==> config.mk <==
export PLATFORM = ihp-sg13g2
export DESIGN_NAME = eth_tx_arb
export DESIGN_NICKNAME = d
export VERILOG_FILES = /design/src/rtl/eth_tx_arb.sv
export SDC_FILE = /design/constraint.sdc
export NUM_CORES = 1
export LEC_CHECK = 0
export BUFFER_PORTS_ARGS = -buffer_cell sg13g2_buf_2
export CAP_MARGIN = 5
export CORE_MARGIN = 22
export CORE_UTILIZATION = 55
export CTS_BUF_LIST = sg13g2_buf_4 sg13g2_buf_8
export DETAILED_ROUTE_END_ITERATION = 16
export GPL_TIMING_DRIVEN = 0
export PLACE_DENSITY = 0.92
export SLEW_MARGIN = 5
export SYNTH_ARGS = -nofsm -noshare
export SYNTH_HDL_FRONTEND = slang
export SYNTH_SLANG_ARGS = --single-unit
==> constraint.sdc <==
create_clock -name clk -period 1.41 [get_ports clk]
set_clock_uncertainty 0.15 [all_clocks]
set_input_delay 0.423 -clock clk [delete_from_list [all_inputs] [get_ports clk]]
set_output_delay 0.423 -clock clk [all_outputs]
set_load 0.1 [all_outputs]
==> src/rtl/eth_tx_arb.sv <==
// eth_tx_arb: multi-channel GMII transmit arbiter.
//   Grants one requesting channel at a time (fixed priority or round robin),
//   forwards the granted channel's GMII byte stream with one cycle of
//   register latency, then forces IFG_CYC idle cycles before the next grant.
//   A granted channel that does not raise tx_en within GRANT_TO cycles
//   loses its grant.
// Parameters: CH_NUM (2..8), ARB_MODE (0 fixed, 1 round robin),
//             IFG_CYC (1..255), GRANT_TO (2..1023).
// Ports:
//   clk, rst_n            GMII tx clock, async active-low reset
//   ch_req/ch_tx_en/ch_txd  per-channel request, data valid, byte (ch i at [8i+7:8i])
//   ch_grant/ch_done      one-hot grant, one-cycle frame-end pulse
//   gmii_tx_en/gmii_txd   merged GMII stream
//   busy                  high whenever the arbiter is not idle
//   frame_cnt             per-channel 16-bit frame counters, present only
//                         when macro ETH_TX_ARB_STAT_EN is defined
module eth_tx_arb #(
  parameter int unsigned CH_NUM   = 2,
  parameter int unsigned ARB_MODE = 0,
  parameter int unsigned IFG_CYC  = 12,
  parameter int unsigned GRANT_TO = 64
) (
  input  logic                 clk,
  input  logic                 rst_n,
  input  logic [CH_NUM-1:0]    ch_req,
  input  logic [CH_NUM-1:0]    ch_tx_en,
  input  logic [8*CH_NUM-1:0]  ch_txd,
  output logic [CH_NUM-1:0]    ch_grant,
  output logic [CH_NUM-1:0]    ch_done,
  output logic                 gmii_tx_en,
  output logic [7:0]           gmii_txd,
  output logic                 busy
`ifdef ETH_TX_ARB_STAT_EN
  ,
  output logic [16*CH_NUM-1:0] frame_cnt
`endif
);

  localparam int unsigned IDX_W = (CH_NUM > 1) ? $clog2(CH_NUM) : 1;
  localparam int unsigned CNT_W = 10;
  localparam logic [IDX_W-1:0] IDX_LAST = IDX_W'(CH_NUM - 1);
  localparam logic [IDX_W:0]   CH_NUM_X = (IDX_W+1)'(CH_NUM);
  localparam logic [CNT_W-1:0] TO_LAST  = CNT_W'(GRANT_TO - 1);
  localparam logic [CNT_W-1:0] IFG_LAST = CNT_W'(IFG_CYC - 1);

  typedef enum logic [1:0] {
    S_IDLE  = 2'd0,
    S_GRANT = 2'd1,
    S_XMIT  = 2'd2,
    S_IFG   = 2'd3
  } state_e;

  state_e state_q, state_d;

  logic [CH_NUM-1:0] grant_q, grant_d;
  logic [CH_NUM-1:0] done_q, done_d;
  logic [IDX_W-1:0]  idx_q, idx_d;
  logic [IDX_W-1:0]  rr_q, rr_d;
  logic [CNT_W-1:0]  cnt_q, cnt_d;
  logic              gtx_q, gtx_d;
  logic [7:0]        gtxd_q, gtxd_d;
  logic              busy_q, busy_d;

  logic              sel_req;
  logic              sel_en;
  logic [7:0]        sel_txd;
  logic [IDX_W-1:0]  win_idx;
  logic [IDX_W-1:0]  fp_idx;
  logic [IDX_W-1:0]  rot_off;
  logic [IDX_W:0]    rr_sum;
  logic [IDX_W-1:0]  rr_idx;
  logic [2*CH_NUM-1:0] req_dbl;
  logic [CH_NUM-1:0] req_rot;
  logic [IDX_W-1:0]  rr_next;

  // Signals of the currently granted channel; all other channels are never looked at.
  always_comb begin
    sel_req = 1'b0;
    sel_en  = 1'b0;
    sel_txd = 8'h00;
    for (int unsigned i = 0; i < CH_NUM; i++) begin
      if (idx_q == IDX_W'(i)) begin
        sel_req = ch_req[i];
        sel_en  = ch_tx_en[i];
        sel_txd = ch_txd[8*i +: 8];
      end
    end
  end

  // Winner selection: lowest index, or lowest index at/after rr_q with wrap.
  always_comb begin
    req_dbl = {ch_req, ch_req} >> rr_q;
    req_rot = req_dbl[CH_NUM-1:0];
    fp_idx  = '0;
    rot_off = '0;
    for (int i = CH_NUM - 1; i >= 0; i--) begin
      if (ch_req[i])  fp_idx  = IDX_W'(i);
      if (req_rot[i]) rot_off = IDX_W'(i);
    end
    rr_sum  = {1'b0, rr_q} + {1'b0, rot_off};
    rr_idx  = (rr_sum >= CH_NUM_X) ? IDX_W'(rr_sum - CH_NUM_X) : IDX_W'(rr_sum);
    win_idx = (ARB_MODE == 0) ? fp_idx : rr_idx;
  end

  assign rr_next = (idx_q == IDX_LAST) ? '0 : idx_q + IDX_W'(1);

  // State register.
  always_ff @(posedge clk or negedge rst_n) begin
    if (!rst_n) state_q <= S_IDLE;
    else        state_q <= state_d;
  end

  // Next-state logic.
  always_comb begin
    state_d = state_q;
    unique case (state_q)
      S_IDLE:  if (|ch_req) state_d = S_GRANT;
      S_GRANT: begin
        if (sel_en)                 state_d = S_XMIT;
        else if (!sel_req)          state_d = S_IDLE;
        else if (cnt_q == TO_LAST)  state_d = S_IDLE;
      end
      S_XMIT:  if (!sel_en) state_d = S_IFG;
      S_IFG:   if (cnt_q == IFG_LAST) state_d = S_IDLE;
      default: state_d = S_IDLE;
    endcase
  end

  // Output / datapath next values. The counter is shared between grant
  // timeout and IFG; it never runs during XMIT so frame length is unbounded.
  always_comb begin
    grant_d = grant_q;
    idx_d   = idx_q;
    rr_d    = rr_q;
    cnt_d   = cnt_q;
    done_d  = '0;
    gtx_d   = 1'b0;
    gtxd_d  = 8'h00;
    busy_d  = (state_d != S_IDLE);
    unique case (state_q)
      S_IDLE: begin
        cnt_d = '0;
        if (|ch_req) begin
          idx_d   = win_idx;
          grant_d = CH_NUM'(1) << win_idx;
        end
      end
      S_GRANT: begin
        if (sel_en) begin
          gtx_d  = 1'b1;
          gtxd_d = sel_txd;
          cnt_d  = '0;
        end else if (!sel_req) begin
          grant_d = '0;
          cnt_d   = '0;
        end else if (cnt_q == TO_LAST) begin
          grant_d = '0;
          rr_d    = rr_next;
          cnt_d   = '0;
        end else begin
          cnt_d = cnt_q + CNT_W'(1);
        end
      end
      S_XMIT: begin
        if (sel_en) begin
          gtx_d  = 1'b1;
          gtxd_d = sel_txd;
        end else begin
          done_d  = grant_q;
          grant_d = '0;
          rr_d    = rr_next;
          cnt_d   = '0;
        end
      end
      S_IFG: begin
        cnt_d = (cnt_q == IFG_LAST) ? '0 : cnt_q + CNT_W'(1);
      end
      default: ;
    endcase
  end

  // Datapath and output registers.
  always_ff @(posedge clk or negedge rst_n) begin
    if (!rst_n) begin
      grant_q <= '0;
      done_q  <= '0;
      idx_q   <= '0;
      rr_q    <= '0;
      cnt_q   <= '0;
      gtx_q   <= 1'b0;
      gtxd_q  <= 8'h00;
      busy_q  <= 1'b0;
    end else begin
      grant_q <= grant_d;
      done_q  <= done_d;
      idx_q   <= idx_d;
      rr_q    <= rr_d;
      cnt_q   <= cnt_d;
      gtx_q   <= gtx_d;
      gtxd_q  <= gtxd_d;
      busy_q  <= busy_d;
    end
  end

  assign ch_grant   = grant_q;
  assign ch_done    = done_q;
  assign gmii_tx_en = gtx_q;
  assign gmii_txd   = gtxd_q;
  assign busy       = busy_q;

`ifdef ETH_TX_ARB_STAT_EN
  // Per-channel frame counters, updated together with the ch_done pulse.
  logic [16*CH_NUM-1:0] frame_cnt_q;

  always_ff @(posedge clk or negedge rst_n) begin
    if (!rst_n) begin
      frame_cnt_q <= '0;
    end else begin
      for (int unsigned i = 0; i < CH_NUM; i++) begin
        if (done_d[i]) frame_cnt_q[16*i +: 16] <= frame_cnt_q[16*i +: 16] + 16'd1;
      end
    end
  end

  assign frame_cnt = frame_cnt_q;
`endif

endmodule

==> results of run 1 <==
where the power goes:
group | total, mW | internal (mW) | switching (mW)
combinational | 1.09 | 0.337 | 0.751
sequential | 1.35 | 1.29 | 0.0599
clock | 0.278 | 0.133 | 0.145
final timing paths:
| kind | startpoint | depth (start not counted) | slack, ns | end |
|---|---|---|---|---|
| max | ch_tx_en[0] | 9 | 0.06 | cnt_q[8]$_DFFE_PN0P_ |
| min | ch_grant[0]$_DFFE_PN0P_ | 1 | 0.15 | ch_done[0]$_DFF_PN0_ |
| max reg2reg | cnt_q[6]$_DFFE_PN0P_ | 5 | 0.06 | cnt_q[2]$_DFFE_PN0P_ |
| min reg2reg | ch_grant[0]$_DFFE_PN0P_ | 1 | 0.15 | ch_done[0]$_DFF_PN0_ |
| max in group asynchronous | rst_n | 3 | 0.43 | ch_done[0]$_DFF_PN0_ |
| min in group asynchronous | rst_n | 3 | 0.53 | state_q[0]$_DFF_PN0_ |
cells by family (layout without fill, tap and decap cells):
kind of cell    after synthesis  in the layout  synth area share
simple gates                 63             63            0.2303
compound gates               39             39            0.1498
flops                        27             27            0.5329
buf+inv                      14             68           0.04898
xor+xnor                      4              4           0.02339
mux                           2              2           0.01462
cell usage in the layout (no fill, tap or decap), types with 6 or more instances in the layout:
| master | instances |
|---|---|
| nand4_1 | 6 |
| dfrbpq_1 | 26 |
| buf_4 | 9 |
| and2_1 | 7 |
| inv_1 | 8 |
| nor2_1 | 17 |
| a21oi_1 | 17 |
| nor2b_1 | 12 |
| buf_1 | 13 |
| buf_2 | 37 |
| o21ai_1 | 16 |
| nand2_1 | 8 |
through the flow:
step                      instance area (um2)  std cells   TNS (ns)
after floorplan                          2482        149          0
after global placement                   2800        184    -0.1317
after detailed placement                 2887        196     -2.772
after CTS                                2968        202          0
after global routing                     2994        203  -0.001842
final                                    2994        203          0
worst register-to-register path, stage by stage, from the launching register on:
cell      delay, ns
dfrbpq_1       0.23
nor4_2         0.25
nand4_1        0.18
a22oi_1        0.21
o21ai_1        0.10
a21o_1         0.12
metal layers:
layer   vias to the layer above  routed length [um]  global-route usage
Metal5                        -                   0                   0
Metal4                        0                 121                   0
Metal3                       28                1631             0.06583
Metal2                      547                3145              0.1829
Metal1                      637                   -                   -
cell type report:
| type | count | area (um2) | area share |
|---|---|---|---|
| buffer | 7 | 83.46 | 0.02788 |
| clock buffer | 5 | 72.58 | 0.02424 |
| clock inverter | 1 | 5.443 | 0.001818 |
| inverter | 7 | 38.10 | 0.01273 |
| multi-input combinational | 108 | 1041 | 0.3479 |
| sequential | 27 | 1325 | 0.4424 |
| timing repair buffer | 48 | 428.2 | 0.1430 |
what timing repair did:
| item | 4_1_cts | 5_1_grt |
|---|---|---|
| pin swaps | 0 | 2 |
| endpoints found under the setup margin | 6 | 12 |
| setup buffers | 0 | 1 |
| gates resized for setup | 2 | 5 |
| gates cloned | 0 | 0 |
flip-flops by register name, indices dropped and copies added, names as in the netlist:
| signal | flops |
|---|---|
| busy | 1 |
| ch_done | 2 |
| ch_grant | 2 |
| cnt_q | 10 |
| gmii_tx_en | 1 |
| gmii_txd | 8 |
| idx_q | 1 |
| state_q | 2 |
==> metrics.yaml, run 1 <==
synth:
  yosysWarnings: 1
  syn_nets: 171
  synth_seq_cells: 27
  syn_inst: 149
  synthTopCellsByArea: "dfrbpq_1, a21oi_1, o21ai_1"
  synth_common_cells: "dfrbpq_1, a21oi_1, nor2_1, o21ai_1, nor2b_1"
  yosysTopAreaCell: "dfrbpq_1"
  synth_area_mm2: 0.002482
  yosysSeqAreaShare: 0.5329
  ys_types: 27
  synth.most_common_cell: "dfrbpq_1"
  dominantRegCellSynth: "dfrbpq_1"
  avgSynthCellArea_um2: 16.66
  synth_top_cell_area_share: 0.5329
cts:
  insertion_delay_ns: 0.19
  h-tree-depth: 2
  cts_root_buf: "buf_4"
  cts_tree: "done"
  numCtsBuffers: 5
  clock-sinks: 27
  clock_path_buffers: 2
  hold_buffers: 0
  clk_pin_slew_ns: 0.04
placed_design:
  port_buffers: 35
  globalplace.congestion: 0.5151
  pre_cts_ws_ns: -0.2727
  hpwlAfterDp_um: 3974
setup_path:
  end_kind: "register"
  cp.arrival_ns: 1.27
  path_common_cell: "buf_4"
  worst_path_dominant_cell_family: "buffers and inverters"
  cp_slowest_cell: "nand4_1"
  critPathRequiredTime_ns: 1.33
  path_buf_inv: 4
  worst-path-max-fanout: 8
  crit_chain: "buf_2 -> mux2_1 -> buf_4 -> buf_4 -> nand2_2 -> buf_4 -> nand4_1 -> xor2_1 -> nor2_1"
  max_stage_delay_ns: 0.14
  start_kind: "input pin"
  crit_type: "input pin to register"
finish:
  finish.utilization: 0.6983
  area_delta_synth_final_pct: 20.61
  num-nets-final: 226
  n_antenna_cell: 0
  drive_above_1_share: 0.2660
  num-fill-cells: 200
floorplanning:
  rows: 17
  fp.dieH_um: 111.2
  die_area_mm2: 0.01236
  start_util: 0.5789
  core-area_mm2: 0.004287
  die_x_um: 111.2
  tap_cells: 0
  ios: 36
status:
  status: "complete, no violations"
global_routing:
  grt_pass1_vias: 1120
  antenna_found_initial: 0
  grt_usage: 0.05821
  grt_pass1_wl_um: 7740
  grt_overflow_total: 0
  grt_max_degree: 9
pwr:
  leakagePower_nw: 100.1
  peakVddDrop_uv: 10580
  total_power_mw: 2.712
  power_density_mw_per_mm2: 905.9
sta:
  whs_ns: 0.1475
  fin_crit_sh: 0.9575
  fanout_violations: 0
  tightest_slew_ns: 0.2335
  slew_headroom: 0.9069
  setup_viol: 0
  timing.fmax_mhz: 740.7
  fin_ws_ns: 0.05994
  slew_violations: 0
  min_period_ns: 1.350
  finalHoldViolCount: 0
detailed_routing:
  vias_per_cell: 5.970
  drc: 0
  vias: 1212
  drtAntennaViolNets: 0
  wl_per_cell_um: 24.13
  routed_wl_um: 4898
  firstDrtPassIters: 4
  initialDrtViolationCount: 81
job:
  drv_cap: 0
min_path:
  hp-class: "register to register"
(Power assumes the default switching activity.)
==> run 2: changes to the inputs <==
Settings changed: BUFFER_PORTS_ARGS -buffer_cell sg13g2_buf_2 to -buffer_cell sg13g2_buf_4.
==> run 2 against run 1 <==
Net effect:
- critical path depth unchanged
- final cell count unchanged
- power increased by 2.7%
- largest power group unchanged
==> metrics.yaml, run 2 (synthesized netlist as in run 1, its figures left out) <==
setup_path:
  path_common_cell: "buf_4"  # unchanged
  start_kind: "input pin"  # unchanged
  max_stage_delay_ns: 0.14  # about the same
  cp.arrival_ns: 1.28  # was 1.27 ns
  worst_path_dominant_cell_family: "buffers and inverters"  # unchanged
  crit_start: "ch_tx_en[1]"  # was ch_tx_en[0]
  path_buf_inv: 4  # unchanged
  end_kind: "register"  # unchanged
  critPathRequiredTime_ns: 1.33  # about the same
  crit_type: "input pin to register"  # unchanged
  cp_slowest_cell: "nand4_1"  # unchanged
  reg2reg_from: "idx_q$_DFFE_PN0P_"  # was cnt_q[6]$_DFFE_PN0P_
  worst-path-max-fanout: 8  # unchanged
  crit_chain: "buf_4 -> mux2_1 -> buf_4 -> buf_2 -> nand2_2 -> buf_8 -> nand4_1 -> xor2_1 -> nor2_1"  # was buf_2 -> mux2_1 -> buf_4 -> buf_4 -> nand2_2 -> buf_4 -> nand4_1 -> xor2_1 -> nor2_1
cts:
  insertion_delay_ns: 0.20  # was 0.19 ns
  clock_path_buffers: 2  # unchanged
  clk_pin_slew_ns: 0.04  # about the same
  hold_buffers: 0  # unchanged
  numCtsBuffers: 5  # unchanged
  h-tree-depth: 2  # unchanged
  cts_tree: "done"  # unchanged
  cts_root_buf: "buf_4"  # unchanged
  clock-sinks: 27  # unchanged
global_routing:
  grt_pass1_wl_um: 8013  # was 7740 um
  grt_usage: 0.06049  # was 0.05821
  grt_overflow_total: 0  # unchanged
  grt_pass1_vias: 1194  # was 1120
  antenna_found_initial: 0  # unchanged
  grt_max_degree: 9  # unchanged
finish:
  n_antenna_cell: 0  # unchanged
  final_common_cell: "buf_4"  # was buf_2
  largest_reg_flops: 10  # unchanged
  drive_above_1_share: 0.2759  # was 0.2660
  largest-register: "cnt_q"  # unchanged
  area_delta_synth_final_pct: 28.80  # was 20.61%
  final_cell_mix: "buf_4, dfrbpq_1, a21oi_1, nor2_1, o21ai_1"  # was buf_2, dfrbpq_1, a21oi_1, nor2_1, o21ai_1
  num-fill-cells: 178  # was 200
  num-nets-final: 226  # unchanged
sta:
  fanout_violations: 0  # unchanged
  fin_ws_ns: 0.05583  # was 0.05994 ns
  slew_headroom: 0.9035  # was 0.9069
  fin_tns_setup_ns: 0  # unchanged
  tightest_slew_ns: 0.2420  # was 0.2335 ns
  slew_violations: 0  # unchanged
  timing.fmax_mhz: 738.5  # was 740.7 MHz
  fin_crit_sh: 0.9604  # was 0.9575
  setup_viol: 0  # unchanged
  finalHoldViolCount: 0  # unchanged
  min_period_ns: 1.354  # was 1.350 ns
  rsz0062_at_grt: "false"
floorplanning:
  rows: 17  # unchanged
  die_x_um: 111.2  # unchanged
  tap_cells: 0  # unchanged
  ios: 36  # unchanged
  die_area_mm2: 0.01236  # unchanged
  start_util: 0.5789  # unchanged
  fp.dieH_um: 111.2  # unchanged
  core-area_mm2: 0.004287  # unchanged
pwr:
  leakagePower_nw: 93.94  # was 100.1 nW
  seq_power_share: 0.484  # was 0.496
  p_clk_frac: 0.103  # about the same
  internal-power_mw: 1.818  # was 1.757 mW
  power.switching_uw: 966.6  # was 955.5 uW
  switching_share: 0.3471  # was 0.3523
  total_power_mw: 2.785  # was 2.712 mW
  peakVddDrop_uv: 10420  # was 10580 uV
  combPwrFrac: 0.413  # was 0.401
  power_density_mw_per_mm2: 871.0  # was 905.9 mW/mm2
placed_design:
  pre_cts_ws_ns: -0.2996  # was -0.2727 ns
  port_buffers: 35  # unchanged
  globalplace.congestion: 0.5244  # was 0.5151
  hpwlAfterDp_um: 4124  # was 3974 um
detailed_routing:
  vias: 1238  # was 1212
  vias_per_cell: 6.099  # was 5.970
  drc: 0  # unchanged
  firstDrtPassIters: 4  # unchanged
  wl_per_cell_um: 25.04  # was 24.13 um
  routed_wl_um: 5084  # was 4898 um
  initialDrtViolationCount: 89  # was 81
  drtAntennaViolNets: 0  # unchanged
status:
  status: "complete, no violations"  # unchanged
min_path:
  hp-start: "ch_grant[1]$_DFFE_PN0P_"  # was ch_grant[0]$_DFFE_PN0P_
  hp-class: "register to register"  # unchanged
job:
  drv_cap: 0  # unchanged
-- run 2: cell type report --
class	count	area (um2)	share of cell area
inverter	7	38.10	0.01192
multi-input combinational	108	1041	0.3258
clock inverter	1	5.443	0.001703
sequential	27	1325	0.4143
timing repair buffer	48	631.4	0.1975
clock buffer	5	72.58	0.02270
buffer	7	83.46	0.02611
-- run 2: path summary, 6_finish.rpt --
path / to / slack (ns) / cells after the start
max in group asynchronous: busy$_DFF_PN0_ / 0.42 / 3
setup / recovery: cnt_q[9]$_DFFE_PN0P_ / 0.06 / 9
setup reg to reg: cnt_q[9]$_DFFE_PN0P_ / 0.08 / 8
min in group asynchronous: state_q[1]$_DFF_PN0_ / 0.58 / 3
hold / removal: ch_done[1]$_DFF_PN0_ / 0.16 / 1
hold reg to reg: ch_done[1]$_DFF_PN0_ / 0.16 / 1
-- run 2: per-layer routing --
metal	track usage	wire length [um]	vias to the layer above
Metal3	0.07109	1739	35
Metal2	0.1829	3132	563
Metal5	0	0	-
Metal4	0.003541	212	0
Metal1	-	-	640
-- run 2: worst register-to-register path, stage by stage (launching register included) --
cell and delay (ns):
dfrbpq_2 0.21, mux2_1 0.16, buf_4 0.08, buf_2 0.11
nand2_2 0.07, buf_8 0.09, nand4_1 0.14, xor2_1 0.14
nor2_1 0.06
-- run 2: power groups by stage --
stage	logic [mW]	registers (mW)	clock network [mW]
5_1_grt	1.23	1.36	0.320
4_1_cts	1.12	1.35	0.295
3_5_place_dp	1.11	1.36	0
6_report	1.15	1.35	0.286
3_3_place_gp	1.03	1.35	0
2_1_floorplan	0.456	1.68	0
-- run 2: metrics by stage --
step | std cells | util | hold WS [ns] | instance area (um2)
final | 203 | 0.7457 | 0.1582 | 3197
after global routing | 203 | 0.7457 | 0.1768 | 3197
after CTS | 203 | 0.7402 | 0.1639 | 3173
after detailed placement | 196 | 0.7177 | 0.1501 | 3077
after global placement | 184 | 0.6974 | 0.1269 | 2990
after floorplan | 149 | - | 0.1330 | 2482
-- run 2: timing repair --
action	CTS	global route
pin swaps	1	2
gates resized for setup	2	6
setup buffers	1	0
endpoints found under the setup margin	6	8
